### config.mk
export PLATFORM = ihp-sg13g2
export DESIGN_NAME = fifo_wr_arbiter
export DESIGN_NICKNAME = d
export VERILOG_FILES = /design/src/rtl/fifo_wr_arbiter.sv
export SDC_FILE = /design/constraint.sdc
export NUM_CORES = 1
export LEC_CHECK = 0
export ABC_AREA = 1
export BUFFER_PORTS_ARGS = -buffer_cell sg13g2_buf_4
export CAP_MARGIN = 20
export CORE_MARGIN = 24
export CORE_UTILIZATION = 30
export CTS_CLUSTER_SIZE = 4
export DETAILED_ROUTE_END_ITERATION = 10
export GPL_ROUTABILITY_DRIVEN = 1
export GPL_TIMING_DRIVEN = 1
export PLACE_DENSITY = 0.58
export SLEW_MARGIN = 30
export SYNTH_ARGS = -nofsm -noshare
export SYNTH_HDL_FRONTEND = slang
export SYNTH_SLANG_ARGS = --single-unit
### constraint.sdc
create_clock -name wr_clk -period 1.2 [get_ports wr_clk]
set_input_delay 0.12 -clock wr_clk [delete_from_list [all_inputs] [get_ports wr_clk]]
set_output_delay 0.12 -clock wr_clk [all_outputs]
set_load 0.05 [all_outputs]
### src/rtl/fifo_wr_arbiter.sv
// Round-robin arbiter sharing one async-FIFO write port among NUM_REQ producers.
// One requester holds the port for a burst of at most MAX_BURST accepted beats.
module fifo_wr_arbiter #(
  parameter int unsigned NUM_REQ    = 4,
  parameter int unsigned DATA_WIDTH = 8,
  parameter int unsigned MAX_BURST  = 4
) (
  input  logic                            wr_clk,
  input  logic                            rst,
  input  logic [NUM_REQ-1:0]              req,
  input  logic [NUM_REQ*DATA_WIDTH-1:0]   req_data,
  input  logic [NUM_REQ-1:0]              req_last,
  input  logic                            fifo_full,
  output logic [NUM_REQ-1:0]              grant,
  output logic [NUM_REQ-1:0]              ack,
  output logic                            wr_en,
  output logic [DATA_WIDTH-1:0]           wr_data,
  output logic [$clog2(NUM_REQ)-1:0]      active_id,
  output logic                            busy
);

  localparam int unsigned ID_W  = $clog2(NUM_REQ);
  localparam int unsigned CNT_W = $clog2(MAX_BURST + 1);

  typedef enum logic {IDLE, BURST} state_t;

  state_t                state;
  state_t                next_state;
  logic [NUM_REQ-1:0]    next_grant;
  logic [ID_W-1:0]       next_id;
  logic [ID_W-1:0]       rr_last;
  logic [ID_W-1:0]       next_rr_last;
  logic [ID_W-1:0]       sel;
  logic [CNT_W-1:0]      count;
  logic [CNT_W-1:0]      next_count;
  logic                  found;
  logic                  act_req;
  logic                  act_last;
  logic [DATA_WIDTH-1:0] act_data;
  logic                  beat;
  logic                  done;

  // Signals of the currently granted requester
  always_comb begin
    act_req  = 1'b0;
    act_last = 1'b0;
    act_data = '0;
    for (int i = 0; i < NUM_REQ; i++) begin
      if (ID_W'(i) == active_id) begin
        act_req  = req[i];
        act_last = req_last[i];
        act_data = req_data[i*DATA_WIDTH +: DATA_WIDTH];
      end
    end
  end

  // Circular scan: indices above rr_last first, then wrap to 0..rr_last
  always_comb begin
    sel   = rr_last;
    found = 1'b0;
    for (int i = 0; i < NUM_REQ; i++) begin
      if (!found && req[i] && (ID_W'(i) > rr_last)) begin
        found = 1'b1;
        sel   = ID_W'(i);
      end
    end
    for (int i = 0; i < NUM_REQ; i++) begin
      if (!found && req[i] && (ID_W'(i) <= rr_last)) begin
        found = 1'b1;
        sel   = ID_W'(i);
      end
    end
  end

  // Next-state and beat logic
  always_comb begin
    next_state   = state;
    next_grant   = grant;
    next_id      = active_id;
    next_count   = count;
    next_rr_last = rr_last;
    beat         = 1'b0;
    done         = 1'b0;
    case (state)
      IDLE: begin
        if (found) begin
          next_state = BURST;
          next_grant = NUM_REQ'(1) << sel;
          next_id    = sel;
          next_count = '0;
        end
      end
      BURST: begin
        beat = act_req & ~fifo_full;
        done = (beat & (act_last | (count == CNT_W'(MAX_BURST - 1)))) | ~act_req;
        if (beat) begin
          next_count = count + CNT_W'(1);
        end
        if (done) begin
          next_state   = IDLE;
          next_grant   = '0;
          next_rr_last = active_id;
        end
      end
      default: next_state = IDLE;
    endcase
  end

  always_ff @(posedge wr_clk or posedge rst) begin
    if (rst) begin
      state     <= IDLE;
      grant     <= '0;
      active_id <= '0;
      count     <= '0;
      rr_last   <= ID_W'(NUM_REQ - 1);
    end else begin
      state     <= next_state;
      grant     <= next_grant;
      active_id <= next_id;
      count     <= next_count;
      rr_last   <= next_rr_last;
    end
  end

  // Write port follows the current full flag only; data is zero outside a burst
  assign busy    = (state == BURST);
  assign wr_en   = beat;
  assign ack     = grant & {NUM_REQ{beat}};
  assign wr_data = busy ? act_data : '0;

endmodule

After elaboration in Yosys (flattened, before gate mapping)
Cells that the tools add are included.
{"block": "word_totals", "register_bits": 12, "latchBits": 0, "mem_bits_rw": 0, "mem_bits_ro": 0, "input_bits": 43, "out_inout_bits": 20, "wordCells": 88, "mem_count": 0}
{"block": "classes", "add_sub_neg": 1, "mul": 0, "div": 0, "n_lt_le_gt_ge": 6, "eq_ne": 7, "shift": 1, "n_mux": 37, "bitwise": 8, "reduce_logical": 23}
{"cell": "8-bit two-way mux", "count": 5}
{"cell": "1-bit two-way mux", "count": 18}
{"cell": "2-bit two-way mux", "count": 7}
{"cell": "1-bit logical AND", "count": 12}
{"cell": "4-bit two-way mux", "count": 2}
{"cell": "4-bit one-hot mux with 2 select lines", "count": 1}
{"cell": "2-bit AND reduction", "count": 4}
{"cell": "1-bit zero test", "count": 6}
{"cell": "3-bit two-way mux", "count": 2}
{"cell": "3-bit one-hot mux with 2 select lines", "count": 1}
{"cell": "4-bit bitwise AND", "count": 1}
{"cell": "2-bit equality test (first input constant)", "count": 2}
{"cell": "2-bit greater-than comparator (first input constant)", "count": 2}
{"cell": "2-bit less-or-equal comparator (first input constant)", "count": 2}
{"cell": "2-bit by 1-bit != test with 1-bit output (second input constant)", "count": 2}
{"cell": "1-bit by 2-bit << shifter with 4-bit output (first input constant)", "count": 1}
{"cell": "3-bit by 1-bit adder with 3-bit output (second input constant)", "count": 1}
{"cell": "3-bit by 2-bit equality test with 1-bit output (second input constant)", "count": 1}
{"cell": "1-bit NOT", "count": 3}
{"cell": "1-bit bitwise AND", "count": 2}
{"cell": "1-bit by 2-bit equality test with 1-bit output (first input constant)", "count": 1}
{"cell": "1-bit by 2-bit greater-than comparator with 1-bit output (first input constant)", "count": 1}
{"cell": "1-bit by 2-bit less-or-equal comparator with 1-bit output (first input constant)", "count": 1}
{"cell": "2-bit zero test", "count": 1}
{"cell": "3 further kinds", "count": 4}

Longest topological paths before layout
Gate-level depths: netlist of run 1.
{"block": "logic_depth", "word_depth": 29, "depth_mapped": 11, "mapped_depth_nobuf": 11}

Worst setup path before layout of run 1
No wires, ideal clock.
{"block": "synth_path", "path_type": "flip-flop to output port", "startpoint": "reg active_id[1]", "endpoint": "out ack[0]", "arrival_time_ns": 1.226, "required_ns": 1.080, "slack_ns": -0.146, "path_stages_with_launch": 8, "path_buffers": 1, "cell_sequence": "dfrbpq_1 nand2_2 nor2_1 a21oi_1 nand2_2 nand3_1 buf_4 nor2b_1"}
{"block": "synth_between", "elab_chain_len": 8, "word_cells_on_any_way": 11, "classes_between": "eq/ne (3); mux (5); bitwise (2); reduce/logical (1)"}
{"item": "start: declaration", "line_no": "18", "text": "output logic [$clog2(NUM_REQ)-1:0] active_id,"}
{"item": "start signal: assignment", "line_no": "119", "text": "active_id <= next_id;"}
{"item": "2-bit zero test", "line_no": "49", "text": "if (ID_W'(i) == active_id) begin"}
{"item": "1-bit two-way mux (3 in series)", "line_no": "49"}
{"item": "1-bit two-way mux *", "line_no": "49"}
{"item": "1-bit bitwise AND *", "line_no": "94", "text": "beat = act_req & ~fifo_full;"}
{"item": "1-bit two-way mux *", "line_no": "84", "text": "case (state)"}
{"item": "4-bit bitwise AND *", "line_no": "128", "text": "assign ack = grant & {NUM_REQ{beat}};"}
{"item": "end: declaration", "line_no": "15", "text": "output logic [NUM_REQ-1:0] ack,"}
Mark *: on every way between the ends. The rest lies on a longest branch, timed or not.

Worst setup path in the final report of run 1
{"block": "layout_path", "startpoint": "reg active_id[0]", "endpoint": "out ack[2]"}
The elaborated chain is that of the path after synthesis.

==> metrics.txt, run 1 <==
# TYPE chip_impl_metric gauge
chip_impl_info{name="outcome",value="completed"} 1
chip_impl_metric{name="worst_slew_margin_rel",unit="%"} 90.39
chip_impl_metric{name="yosys.area_share.simple",unit="%"} 36.99
chip_impl_metric{name="finalCritPeriodShare",unit="%"} 96.91
chip_impl_metric{name="hold_path_depth",unit=""} 5
chip_impl_metric{name="static_leakage_power",unit="nW"} 182.3
chip_impl_metric{name="synth.lib_cells_used.distinct",unit=""} 17
chip_impl_metric{name="globalRouteTotalUtil",unit="%"} 5.059
chip_impl_metric{name="cts.hold.buffers_added",unit=""} 0
chip_impl_metric{name="post_synth_xor_area_fraction",unit="%"} 0
chip_impl_metric{name="power.share.combinational",unit="%"} 63.3
chip_impl_metric{name="io_buffer_count",unit=""} 62
chip_impl_metric{name="grt_antenna_before_repair",unit=""} 0
chip_impl_info{name="tritoncts",value="built"} 1
chip_impl_metric{name="core",unit="mm²"} 0.005516
chip_impl_metric{name="max-clock-path-buffers",unit=""} 2
chip_impl_metric{name="r2r_setup_slk",unit="ps"} 100
chip_impl_metric{name="syn_nets",unit=""} 196
chip_impl_metric{name="critical_path.max_fanout",unit=""} 7
chip_impl_info{name="min_from",value="fifo_full"} 1
chip_impl_metric{name="area_growth_syn_to_layout",unit="%"} 64.86
chip_impl_metric{name="route.final.wire_length",unit="mm"} 5.800
chip_impl_metric{name="fin_total_pwr",unit="mW"} 3.062
chip_impl_metric{name="floorplan.die.width",unit="µm"} 124.8
chip_impl_metric{name="finalMaxSlewViolations",unit=""} 0
chip_impl_metric{name="route.vias.total",unit=""} 1201
chip_impl_metric{name="skew",unit="ps"} 6.191
chip_impl_metric{name="wl_per_cell",unit="µm"} 24.89
chip_impl_metric{name="drc",unit=""} 0
chip_impl_metric{name="numCtsBuffers",unit=""} 3
chip_impl_info{name="clockRootBuffer",value="sg13g2_buf_4"} 1
chip_impl_metric{name="hold_viol",unit=""} 0
chip_impl_metric{name="p_int",unit="mW"} 1.654
chip_impl_metric{name="die-area",unit="mm²"} 0.01558
chip_impl_metric{name="start_util",unit="%"} 32.11
chip_impl_metric{name="cts.htree.levels",unit=""} 1
chip_impl_metric{name="antenna-diode-count",unit=""} 0
chip_impl_metric{name="globalplace.congestion",unit=""} 0.5201
chip_impl_metric{name="sum_of_net_half_perimeters_after_detailed_placement",unit="mm"} 5.128
chip_impl_info{name="hold_path_end",value="busy$_DFF_PP0_"} 1
chip_impl_metric{name="tapCellCount",unit=""} 0
chip_impl_metric{name="grt_pass1_vias",unit=""} 1266
chip_impl_metric{name="yosysSeqAreaShare",unit="%"} 33.20
chip_impl_info{name="critPathKind",value="register to output port"} 1
chip_impl_metric{name="pwr_density_cell",unit="mW/mm²"} 1049
chip_impl_info{name="critPathCaptureType",value="output port"} 1
chip_impl_metric{name="timing.critical_path.required",unit="ps"} 1080
chip_impl_metric{name="synth.area.mux_share",unit="%"} 0
chip_impl_metric{name="power.net_switching",unit="mW"} 1.408
chip_impl_metric{name="row_count",unit=""} 19
chip_impl_metric{name="finalNetCount",unit=""} 277
chip_impl_metric{name="syn_area",unit="mm²"} 0.001771
chip_impl_metric{name="switching_share",unit="%"} 45.98
chip_impl_metric{name="synth-compound-area-share",unit="%"} 20.49
chip_impl_metric{name="reg2regPathDepth",unit=""} 10
chip_impl_metric{name="clock_sink_count",unit=""} 12
chip_impl_metric{name="grt_remaining_overflow",unit=""} 0
chip_impl_metric{name="period_needed",unit="ps"} 1163
chip_impl_metric{name="synth.yosys.warnings",unit=""} 1
chip_impl_metric{name="drt-vias-per-instance",unit=""} 5.155
chip_impl_info{name="rsz_0062_raised_after_global_routing",value="yes"} 1
chip_impl_metric{name="max_freq",unit="MHz"} 859.9
chip_impl_info{name="regToRegStartpoint",value="active_id[0]$_DFFE_PP0P_"} 1
chip_impl_metric{name="worstSkewPairLatency",unit="ps"} 170
chip_impl_metric{name="vdd.ir_drop.worst",unit="µV"} 11160
chip_impl_metric{name="setup_violations_final",unit=""} 0
chip_impl_metric{name="synth-seq-cells",unit=""} 12
chip_impl_metric{name="final_antenna_net_count",unit=""} 0
chip_impl_metric{name="drt_iter0_drc",unit=""} 49
chip_impl_metric{name="clkTransAtPathRegs",unit="ps"} 50
chip_impl_metric{name="grt_start_max_net_pins",unit=""} 9
chip_impl_metric{name="io-pin-count",unit=""} 63
chip_impl_metric{name="synth_area_per_cell",unit="µm²"} 11.57
chip_impl_info{name="setup_crit_start_kind",value="register"} 1
chip_impl_metric{name="post_synthesis_cell_count",unit=""} 153
chip_impl_metric{name="share_of_layout_cells_above_drive_strength_1",unit="%"} 41.20
chip_impl_metric{name="drv_fanout",unit=""} 0
chip_impl_metric{name="timing.hold.ws",unit="ps"} 224.0
chip_impl_metric{name="sequentialPowerShare",unit="%"} 30.7
chip_impl_info{name="crit-reg2reg-capture",value="rr_last[1]$_DFFE_PP1P_"} 1
chip_impl_metric{name="drv.max_cap_violation_count",unit=""} 0
chip_impl_info{name="dominant_combinational_cell_family_by_area_after_synthesis",value="simple AND/OR/NAND/NOR gates"} 1
chip_impl_metric{name="worst-endpoint-arrival",unit="ps"} 1040
chip_impl_metric{name="die_height",unit="µm"} 124.8
chip_impl_metric{name="clockPowerShare",unit="%"} 6.1
chip_impl_metric{name="wire_length_of_the_first_global_routing_pass",unit="mm"} 8.726
chip_impl_metric{name="dr.pass1.iters",unit=""} 4
chip_impl_info{name="holdCritPathClass",value="primary input to register"} 1
chip_impl_metric{name="worst-slew-pin-transition",unit="ps"} 241.0
## power by group through the flow
| stage | clock network (mW) | registers (mW) | logic (mW) |
|---|---|---|---|
| 2_1_floorplan | 0 | 1.08 | 1.02 |
| 3_3_place_gp | 0 | 0.948 | 1.80 |
| 3_5_place_dp | 0 | 0.952 | 1.83 |
| 4_1_cts | 0.188 | 0.949 | 1.86 |
| 5_1_grt | 0.207 | 0.966 | 2.09 |
| 6_report | 0.186 | 0.939 | 1.94 |
## timing repair
action / in CTS / in global routing
setup buffers: 1 / 6
pin swaps: 1 / 0
gates resized for setup: 5 / 9
endpoints found under the setup margin: 11 / 15
## flip-flops by register name (all words and copies together), names as in the netlist
| register | cells |
|---|---|
| grant | 4 |
| count | 3 |
| active_id | 2 |
| rr_last | 2 |
| busy | 1 |
## worst max-delay path, cell delays in order (launching register included)
cell	delay, ps
sg13g2_dfrbpq_2	240
sg13g2_nand2_2	80
sg13g2_inv_2	50
sg13g2_a22oi_1	70
sg13g2_nand2_2	50
sg13g2_nand3_1	100
sg13g2_buf_8	120
sg13g2_nor2b_2	60
sg13g2_buf_8	100
## worst max path at each step
| stage | depth (start not counted) | from | to | slack (ps) |
|---|---|---|---|---|
| 2_1_floorplan | 8 | active_id[0]$_DFFE_PP0P_ | count[0]$_DFFE_PP0P_ | 90 |
| 3_3_place_gp | 7 | active_id[0]$_DFFE_PP0P_ | ack[0] | 160 |
| 3_5_place_dp | 7 | active_id[0]$_DFFE_PP0P_ | ack[1] | 120 |
| 4_1_cts | 9 | active_id[0]$_DFFE_PP0P_ | ack[1] | 4 |
| 5_1_grt | 8 | active_id[0]$_DFFE_PP0P_ | ack[1] | -60 |
| 6_report | 8 | active_id[0]$_DFFE_PP0P_ | ack[2] | 40 |
## layer usage
layer | vias to the layer above | routed length [µm] | track usage, % | part of all wire [%]
Metal5 | - | 0 | 0 | 0
Metal4 | 0 | 133 | 0.2372 | 2.3
Metal3 | 12 | 2189 | 7.293 | 38
Metal2 | 520 | 3478 | 13.46 | 60
Metal1 | 669 | - | - | -
## metrics by stage
| step | cells | setup slack (ps) | utilization (%) | instance area [µm²] | TNS [ps] |
|---|---|---|---|---|---|
| after CTS | 227 | 3.970 | 50.92 | 2809 | 0 |
| after detailed placement | 222 | 118.9 | 49.61 | 2736 | 0 |
| after global routing | 233 | -57.08 | 52.93 | 2919 | -517.8 |
| after floorplan | 153 | 86.12 | - | 1791 | 0 |
| final | 233 | 37.06 | 52.93 | 2919 | 0 |
| after global placement | 222 | 160.2 | 49.61 | 2736 | 0 |
## layout make-up
class,count,area (µm²)
Inverter,25,145.2
Clock buffer,4,50.80
Fill cell,342,2596
Sequential cell,12,591.5
Multi-Input combinational cell,114,1049
Timing Repair Buffer,78,1083
## cell families (layout without fill, tap and decap cells)
family          count (synthesis)  after routing
compound gates                 34             34
simple gates                   80             80
buf+inv                        27            107
flops                          12             12
## cell usage in the layout, fill, tap and decap left out, drive strengths merged
| cell type | n |
|---|---|
| nand2 | 40 |
| a21oi | 8 |
| inv | 25 |
| o21ai | 15 |
| a221oi | 8 |
| buf | 82 |
| nand3 | 10 |
| nor3 | 1 |
| nor2b | 8 |
| dfrbpq | 12 |
| nor2 | 21 |
| a22oi | 3 |
## cells in the mapped netlist
cell type / instances / area share [%]
sg13g2_nand2_1: 31 / 13
sg13g2_nand3_1: 10 / 5.1
sg13g2_a22oi_1: 3 / 1.8
sg13g2_a21oi_2: 1 / 0.82
sg13g2_buf_1: 1 / 0.41
sg13g2_inv_2: 4 / 1.6
sg13g2_nor3_1: 1 / 0.51
sg13g2_nor2_2: 2 / 1.2
sg13g2_nand2_2: 9 / 5.5
sg13g2_nor2b_1: 8 / 4.1
sg13g2_a221oi_1: 8 / 6.6
sg13g2_o21ai_1: 15 / 7.7
sg13g2_a21oi_1: 7 / 3.6
sg13g2_dfrbpq_1: 12 / 33
sg13g2_buf_4: 1 / 0.82
sg13g2_nor2_1: 19 / 7.8
sg13g2_inv_1: 21 / 6.5
Power figures use the tool's default switching activity.
==> run 2, diff against run 1 <==
CORE_MARGIN = 22   (was 24)
SLEW_MARGIN = default   (was 30)
==> metrics.txt, run 2 (synthesis gave the netlist of run 1 again) <==
# TYPE chip_impl_metric gauge
chip_impl_info{name="largestRegisters",value="grant: 4 flops, count: 3 flops"} 1
chip_impl_metric{name="max_freq",unit="MHz"} 854.9
chip_impl_metric{name="drc",unit=""} 0
chip_impl_metric{name="cts.hold.buffers_added",unit=""} 0
chip_impl_info{name="cpMaxStageDelayCell",value="sg13g2_dfrbpq_2"} 1
chip_impl_metric{name="metal3_length",unit="mm"} 2.091
chip_impl_metric{name="placedCellCount",unit=""} 222
chip_impl_metric{name="critical_path.max_fanout",unit=""} 6
chip_impl_metric{name="core",unit="mm²"} 0.005770
chip_impl_info{name="critPathCaptureType",value="output port"} 1
chip_impl_metric{name="largest_reg_flops",unit=""} 4
chip_impl_metric{name="pwr_density_cell",unit="mW/mm²"} 1061
chip_impl_metric{name="globalplace.congestion",unit=""} 0.4944
chip_impl_metric{name="wire_length_of_the_first_global_routing_pass",unit="mm"} 8.906
chip_impl_metric{name="period_needed",unit="ps"} 1170
chip_impl_metric{name="setup_violations_final",unit=""} 0
chip_impl_metric{name="share_of_layout_cells_above_drive_strength_1",unit="%"} 42.67
chip_impl_info{name="layout.cells.most_common_list",value="62 x sg13g2_buf_4, 30 x sg13g2_nand2_1, 19 x sg13g2_inv_1"} 1
chip_impl_metric{name="dr.pass1.iters",unit=""} 4
chip_impl_metric{name="tapCellCount",unit=""} 0
chip_impl_metric{name="worst-endpoint-arrival",unit="ps"} 1050
chip_impl_metric{name="fin_total_pwr",unit="mW"} 3.090
chip_impl_metric{name="worst_slew_margin_rel",unit="%"} 91.11
chip_impl_metric{name="start_util",unit="%"} 30.69
chip_impl_metric{name="static_leakage_power",unit="nW"} 200.4
chip_impl_metric{name="grt_antenna_before_repair",unit=""} 0
chip_impl_metric{name="n_fill_cell",unit=""} 359
chip_impl_metric{name="finalMaxSlewViolations",unit=""} 0
chip_impl_metric{name="globalRouteTotalUtil",unit="%"} 5.566
chip_impl_metric{name="drt_iter0_drc",unit=""} 54
chip_impl_metric{name="grt_start_max_net_pins",unit=""} 9
chip_impl_metric{name="drv_fanout",unit=""} 0
chip_impl_metric{name="numCtsBuffers",unit=""} 3
chip_impl_metric{name="row_count",unit=""} 20
chip_impl_metric{name="area_growth_syn_to_layout",unit="%"} 64.45
chip_impl_metric{name="hold_viol",unit=""} 0
chip_impl_info{name="setup_crit_start_kind",value="register"} 1
chip_impl_metric{name="post_layout_nonfiller_instances",unit=""} 232
chip_impl_metric{name="drt-vias-per-instance",unit=""} 5.409
chip_impl_metric{name="grt_remaining_overflow",unit=""} 0
chip_impl_metric{name="cts.htree.levels",unit=""} 1
chip_impl_info{name="tritoncts",value="built"} 1
chip_impl_metric{name="worstSkewPairLatency",unit="ps"} 170
chip_impl_metric{name="floorplan.die.width",unit="µm"} 120.8
chip_impl_metric{name="io_buffer_count",unit=""} 62
chip_impl_info{name="outcome",value="completed"} 1
chip_impl_metric{name="die_height",unit="µm"} 120.8
chip_impl_info{name="holdCritPathClass",value="primary input to asynchronous set/reset pin"} 1
chip_impl_metric{name="skew",unit="ps"} 3.094
chip_impl_metric{name="finalNetCount",unit=""} 276
chip_impl_metric{name="sum_of_net_half_perimeters_after_detailed_placement",unit="mm"} 4.980
chip_impl_metric{name="routed-wl-metal4",unit="µm"} 94
chip_impl_metric{name="grt_pass1_vias",unit=""} 1309
chip_impl_metric{name="timing.critical_path.required",unit="ps"} 1080
chip_impl_metric{name="wirelength_metal2",unit="mm"} 3.727
chip_impl_info{name="clockRootBuffer",value="sg13g2_buf_4"} 1
chip_impl_metric{name="cpPeakStageDelay",unit="ps"} 220
chip_impl_metric{name="vdd.ir_drop.worst",unit="µV"} 26160
chip_impl_info{name="top_register",value="grant"} 1
chip_impl_metric{name="die-area",unit="mm²"} 0.01460
chip_impl_info{name="cpMostUsedCell",value="sg13g2_inv_2"} 1
chip_impl_metric{name="io-pin-count",unit=""} 63
chip_impl_metric{name="wl_per_cell",unit="µm"} 25.49
chip_impl_info{name="rsz_0062_raised_after_global_routing",value="yes"} 1
chip_impl_info{name="mostFrequentLayoutCell",value="sg13g2_buf_4"} 1
chip_impl_metric{name="final_antenna_net_count",unit=""} 0
chip_impl_metric{name="finalCritPeriodShare",unit="%"} 97.48
chip_impl_metric{name="route.vias.total",unit=""} 1255
chip_impl_info{name="critPathKind",value="register to output port"} 1
chip_impl_metric{name="clock_sink_count",unit=""} 12
chip_impl_info{name="cp_cell_sequence",value="inv_2 -> nand2_1 -> inv_2 -> a21oi_2 -> nand2_2 -> nand3_1 -> buf_4 -> nor2b_2 -> buf_8"} 1
chip_impl_metric{name="worst-slew-pin-transition",unit="ps"} 223.0
chip_impl_metric{name="antenna-diode-count",unit=""} 0
chip_impl_metric{name="clkTransAtPathRegs",unit="ps"} 50
chip_impl_metric{name="r2r_setup_slk",unit="ps"} 80
chip_impl_metric{name="route.final.wire_length",unit="mm"} 5.913
chip_impl_metric{name="max-clock-path-buffers",unit=""} 2
chip_impl_metric{name="drv.max_cap_violation_count",unit=""} 0
## run 2: cell count changes in the layout (fill, tap and decap cells not counted), sizes merged
cell / before / now
buf: 82 / 81
## run 2: stage by stage
step	setup TNS [ps]	worst slack [ps]	util (%)	area [µm²]	hold WS, ps
5_1_grt	-265.0	-42.40	50.47	2912	254.7
6_report	0	30.22	50.47	2912	237.1
4_1_cts	-0.5839	-0.5839	49.47	2854	227.6
2_1_floorplan	0	86.12	-	1791	274.6
3_3_place_gp	0	161.1	47.45	2738	288.7
3_5_place_dp	0	136.7	47.45	2738	287.3
## run 2: critical path: cells and delay by family, from the launching register on
kind                   cells  cell delay [ps]
AO/OA/AOI/OAI              1               60
AND/OR/NAND/NOR            4              280
flip-flops                 1              220
buffers and inverters      4              330
## run 2: routing by layer
layer / up-vias / track usage (%) / part of all wire, %
Metal2: 568 / 16.02 / 63
Metal1: 666 / - / -
Metal3: 21 / 7.406 / 35
Metal5: - / 0 / 0
Metal4: 0 / 0 / 1.6
## run 2: worst paths after layout
check	start	endpoint	cells after the start
setup / recovery	active_id[1]$_DFFE_PP0P_	ack[3]	9
hold / removal	rst	busy$_DFF_PP0_	2
setup reg to reg	active_id[1]$_DFFE_PP0P_	rr_last[1]$_DFFE_PP1P_	10
hold reg to reg	count[1]$_DFFE_PP0P_	count[1]$_DFFE_PP0P_	2
max in group asynchronous	rst	grant[2]$_DFFE_PP0P_	3
min in group wr_clk	fifo_full	busy$_DFF_PP0_	5
## run 2: report_power, final
part | switching (mW) | internal [mW]
registers | 0.137 | 0.798
clock network | 0.0900 | 0.101
logic | 1.21 | 0.758
## run 2: cell type report
class / instances / area (µm²) / area share, %
Multi-Input combinational cell: 114 / 1045 / 35.89
Sequential cell: 12 / 591.5 / 20.31
Timing Repair Buffer: 77 / 1078 / 37.01
Clock buffer: 4 / 50.80 / 1.745
Inverter: 25 / 147.0 / 5.047
## run 2: repair_timing
action                     CTS  global route
pin swaps                    0             3
setup buffers                3             3
gates resized for setup      6            10
setup endpoints to repair   13            13
==> run 3, diff against run 2 <==
ABC_AREA = default   (was 1)
PLACE_DENSITY = default   (was 0.58)
==> metrics.txt, run 3 <==
# TYPE chip_impl_metric gauge
chip_impl_metric{name="critical_path.max_fanout",unit=""} 7
chip_impl_metric{name="sum_of_net_half_perimeters_after_detailed_placement",unit="mm"} 4.248
chip_impl_metric{name="vdd.ir_drop.worst",unit="µV"} 6511
chip_impl_metric{name="syn_nets",unit=""} 149
chip_impl_metric{name="antenna-diode-count",unit=""} 0
chip_impl_info{name="yosys-top-cells-count",value="14 x sg13g2_and2_1, 12 x sg13g2_dfrbpq_1, 10 x sg13g2_nand2_1, 10 x sg13g2_o21ai_1, 9 x sg13g2_mux4_1"} 1
chip_impl_metric{name="drv.max_cap_violation_count",unit=""} 0
chip_impl_metric{name="dr.pass1.iters",unit=""} 4
chip_impl_metric{name="cts.hold.buffers_added",unit=""} 0
chip_impl_metric{name="worstSkewPairLatency",unit="ps"} 170
chip_impl_metric{name="metal3_length",unit="mm"} 2.490
chip_impl_metric{name="largest_reg_flops",unit=""} 4
chip_impl_metric{name="max_freq",unit="MHz"} 890.4
chip_impl_metric{name="io_buffer_count",unit=""} 62
chip_impl_metric{name="finalNetCount",unit=""} 218
chip_impl_info{name="mostFrequentLayoutCell",value="sg13g2_buf_4"} 1
chip_impl_info{name="rsz_0062_raised_after_global_routing",value="no"} 1
chip_impl_metric{name="clkTransAtPathRegs",unit="ps"} 40
chip_impl_info{name="layout.cells.most_common_list",value="65 x sg13g2_buf_4, 10 x sg13g2_nand2_1, 10 x sg13g2_o21ai_1, 10 x sg13g2_dfrbpq_1"} 1
chip_impl_metric{name="routed-wl-metal4",unit="µm"} 42
chip_impl_metric{name="drt-vias-per-instance",unit=""} 5.557
chip_impl_metric{name="n_fill_cell",unit=""} 320
chip_impl_info{name="netlist_top_cells_area",value="sg13g2_dfrbpq_1 34%, sg13g2_mux4_1 20%, sg13g2_and2_1 7.4%"} 1
chip_impl_info{name="top_register",value="grant"} 1
chip_impl_metric{name="worst-slew-pin-transition",unit="ps"} 243.8
chip_impl_info{name="clockRootBuffer",value="sg13g2_buf_4"} 1
chip_impl_info{name="setup_crit_start_kind",value="register"} 1
chip_impl_metric{name="post_synthesis_cell_count",unit=""} 106
chip_impl_metric{name="row_count",unit=""} 19
chip_impl_metric{name="skew",unit="ps"} 3.744
chip_impl_info{name="cpMostUsedCell",value="sg13g2_and2_2"} 1
chip_impl_info{name="critPathCaptureType",value="output port"} 1
chip_impl_metric{name="io-pin-count",unit=""} 63
chip_impl_metric{name="cts.htree.levels",unit=""} 1
chip_impl_metric{name="max-clock-path-buffers",unit=""} 2
chip_impl_metric{name="hold_viol",unit=""} 0
chip_impl_metric{name="timing.hold.ws",unit="ps"} 235.6
chip_impl_metric{name="area_growth_syn_to_layout",unit="%"} 57.05
chip_impl_metric{name="final_antenna_net_count",unit=""} 0
chip_impl_info{name="tritoncts",value="built"} 1
chip_impl_metric{name="clock_sink_count",unit=""} 12
chip_impl_metric{name="wirelength_metal2",unit="mm"} 2.416
chip_impl_metric{name="globalplace.congestion",unit=""} 0.6278
chip_impl_metric{name="wl_per_cell",unit="µm"} 28.44
chip_impl_metric{name="grt_pass1_vias",unit=""} 1022
chip_impl_metric{name="globalRouteTotalUtil",unit="%"} 4.852
chip_impl_metric{name="synth.yosys.warnings",unit=""} 1
chip_impl_metric{name="worst_slew_margin_rel",unit="%"} 90.27
chip_impl_info{name="holdCritPathClass",value="primary input to asynchronous set/reset pin"} 1
chip_impl_metric{name="drc",unit=""} 0
chip_impl_metric{name="synth.lib_cells_used.distinct",unit=""} 24
chip_impl_info{name="critPathKind",value="register to output port"} 1
chip_impl_metric{name="grt_remaining_overflow",unit=""} 0
chip_impl_metric{name="synth-seq-cells",unit=""} 12
chip_impl_metric{name="static_leakage_power",unit="nW"} 193.2
chip_impl_metric{name="drv_fanout",unit=""} 0
chip_impl_metric{name="die-area",unit="mm²"} 0.01429
chip_impl_info{name="cpMaxStageDelayCell",value="sg13g2_dfrbpq_2"} 1
chip_impl_info{name="cp_cell_sequence",value="mux4_1 -> and2_2 -> and2_2 -> buf_4"} 1
chip_impl_metric{name="worst-endpoint-arrival",unit="ps"} 1000
chip_impl_metric{name="synth_area_per_cell",unit="µm²"} 16.14
chip_impl_metric{name="share_of_layout_cells_above_drive_strength_1",unit="%"} 42.53
chip_impl_metric{name="finalCritPeriodShare",unit="%"} 93.59
chip_impl_metric{name="finalMaxSlewViolations",unit=""} 0
chip_impl_metric{name="tapCellCount",unit=""} 0
chip_impl_metric{name="yosysSeqAreaShare",unit="%"} 34.36
chip_impl_metric{name="core",unit="mm²"} 0.005412
chip_impl_metric{name="finish.utilization",unit="%"} 49.65
chip_impl_metric{name="setup_violations_final",unit=""} 0
chip_impl_metric{name="pwr_density_cell",unit="mW/mm²"} 1089
chip_impl_info{name="post-synth-top-count-cell",value="sg13g2_and2_1"} 1
chip_impl_metric{name="fraction_of_synthesized_cell_area_taken_by_the_top_area_cell_type",unit="%"} 34.36
chip_impl_info{name="synth_flop_cell",value="sg13g2_dfrbpq_1"} 1
chip_impl_info{name="synth_largest_area_cell",value="sg13g2_dfrbpq_1"} 1
chip_impl_info{name="largestRegisters",value="grant: 4 flops, count: 3 flops"} 1
chip_impl_metric{name="period_needed",unit="ps"} 1123
chip_impl_metric{name="numCtsBuffers",unit=""} 3
chip_impl_metric{name="grt_start_max_net_pins",unit=""} 9
chip_impl_metric{name="route.vias.total",unit=""} 967
chip_impl_metric{name="wire_length_of_the_first_global_routing_pass",unit="mm"} 7.380
chip_impl_metric{name="grt_antenna_before_repair",unit=""} 0
chip_impl_metric{name="die_height",unit="µm"} 119.5
chip_impl_metric{name="floorplan.die.width",unit="µm"} 119.5
chip_impl_metric{name="route.final.wire_length",unit="mm"} 4.948
chip_impl_metric{name="start_util",unit="%"} 31.61
chip_impl_metric{name="totalNegativeSetupSlack",unit="ps"} 0
chip_impl_info{name="outcome",value="completed"} 1
chip_impl_metric{name="cpPeakStageDelay",unit="ps"} 220
chip_impl_metric{name="drt_iter0_drc",unit=""} 28
chip_impl_info{name="routed.top_layer",value="Metal4"} 1
chip_impl_metric{name="timing.critical_path.required",unit="ps"} 1080
chip_impl_metric{name="syn_area",unit="mm²"} 0.001711
[run 3: power by group]
group | internal, mW | total, mW | switching [mW]
combinational | 0.849 | 1.82 | 0.970
sequential | 0.787 | 0.917 | 0.130
clock | 0.101 | 0.191 | 0.0899
[run 3: final timing paths]
path	endpoint	start	slack [ps]	depth (start not counted)
setup / recovery	ack[2]	active_id[0]$_DFFE_PP0P_	80	4
hold / removal	grant[2]$_DFFE_PP0P_	rst	240	2
setup reg to reg	grant[2]$_DFFE_PP0P_	active_id[0]$_DFFE_PP0P_	120	7
hold reg to reg	count[2]$_DFFE_PP0P_	count[2]$_DFFE_PP0P_	300	2
max in group asynchronous	active_id[0]$_DFFE_PP0P_	rst	650	3
min in group wr_clk	count[2]$_DFFE_PP0P_	count[2]$_DFFE_PP0P_	300	2
[run 3: stage by stage]
stage | area (µm²) | total power, mW | std cells | setup WS (ps)
floorplan | 1724 | 2.158 | 106 | 10.90
global placement | 2604 | 2.690 | 168 | 171.8
detailed placement | 2604 | 2.720 | 168 | 148.2
CTS | 2662 | 2.921 | 172 | 14.87
global route | 2687 | 3.064 | 174 | 12.85
finish | 2687 | 2.927 | 174 | 76.89
[run 3: layout make-up]
cell class	count	area (µm²)	area share, %
sequential	12	591.5	22.01
clock buffer	4	50.80	1.891
multi-input combinational	82	1034	38.49
inverter	5	27.22	1.013
timing repair buffer	71	983.4	36.60
[run 3: what timing repair did]
item	in CTS	in global routing
setup endpoints to repair	12	12
resized for setup	2	2
endpoints found under the hold margin	0	0
setup buffers	0	2
[run 3: logic make-up (layout without fill, tap and decap cells)]
logic type	count (synthesis)	count (layout)	share of synthesized area, %
AOI/OAI and AO/OA	19	19	10.29
muxes	10	10	21.10
and+or+nand+nor	53	53	28.53
buffers and inverters	12	80	5.726
DFF	12	12	34.36
[run 3: routing by layer]
metal / vias up / track usage, %
Metal1: 533 / -
Metal3: 18 / 8.647
Metal4: 0 / 0
Metal2: 416 / 11.03
Metal5: - / 0
[run 3: worst max-delay path: cells and delay by family, from the launching register on]
family | cells | cell delay (ps)
buffers and inverters | 1 | 120
multiplexers | 1 | 220
flip-flops | 1 | 220
AND/OR/NAND/NOR | 2 | 260
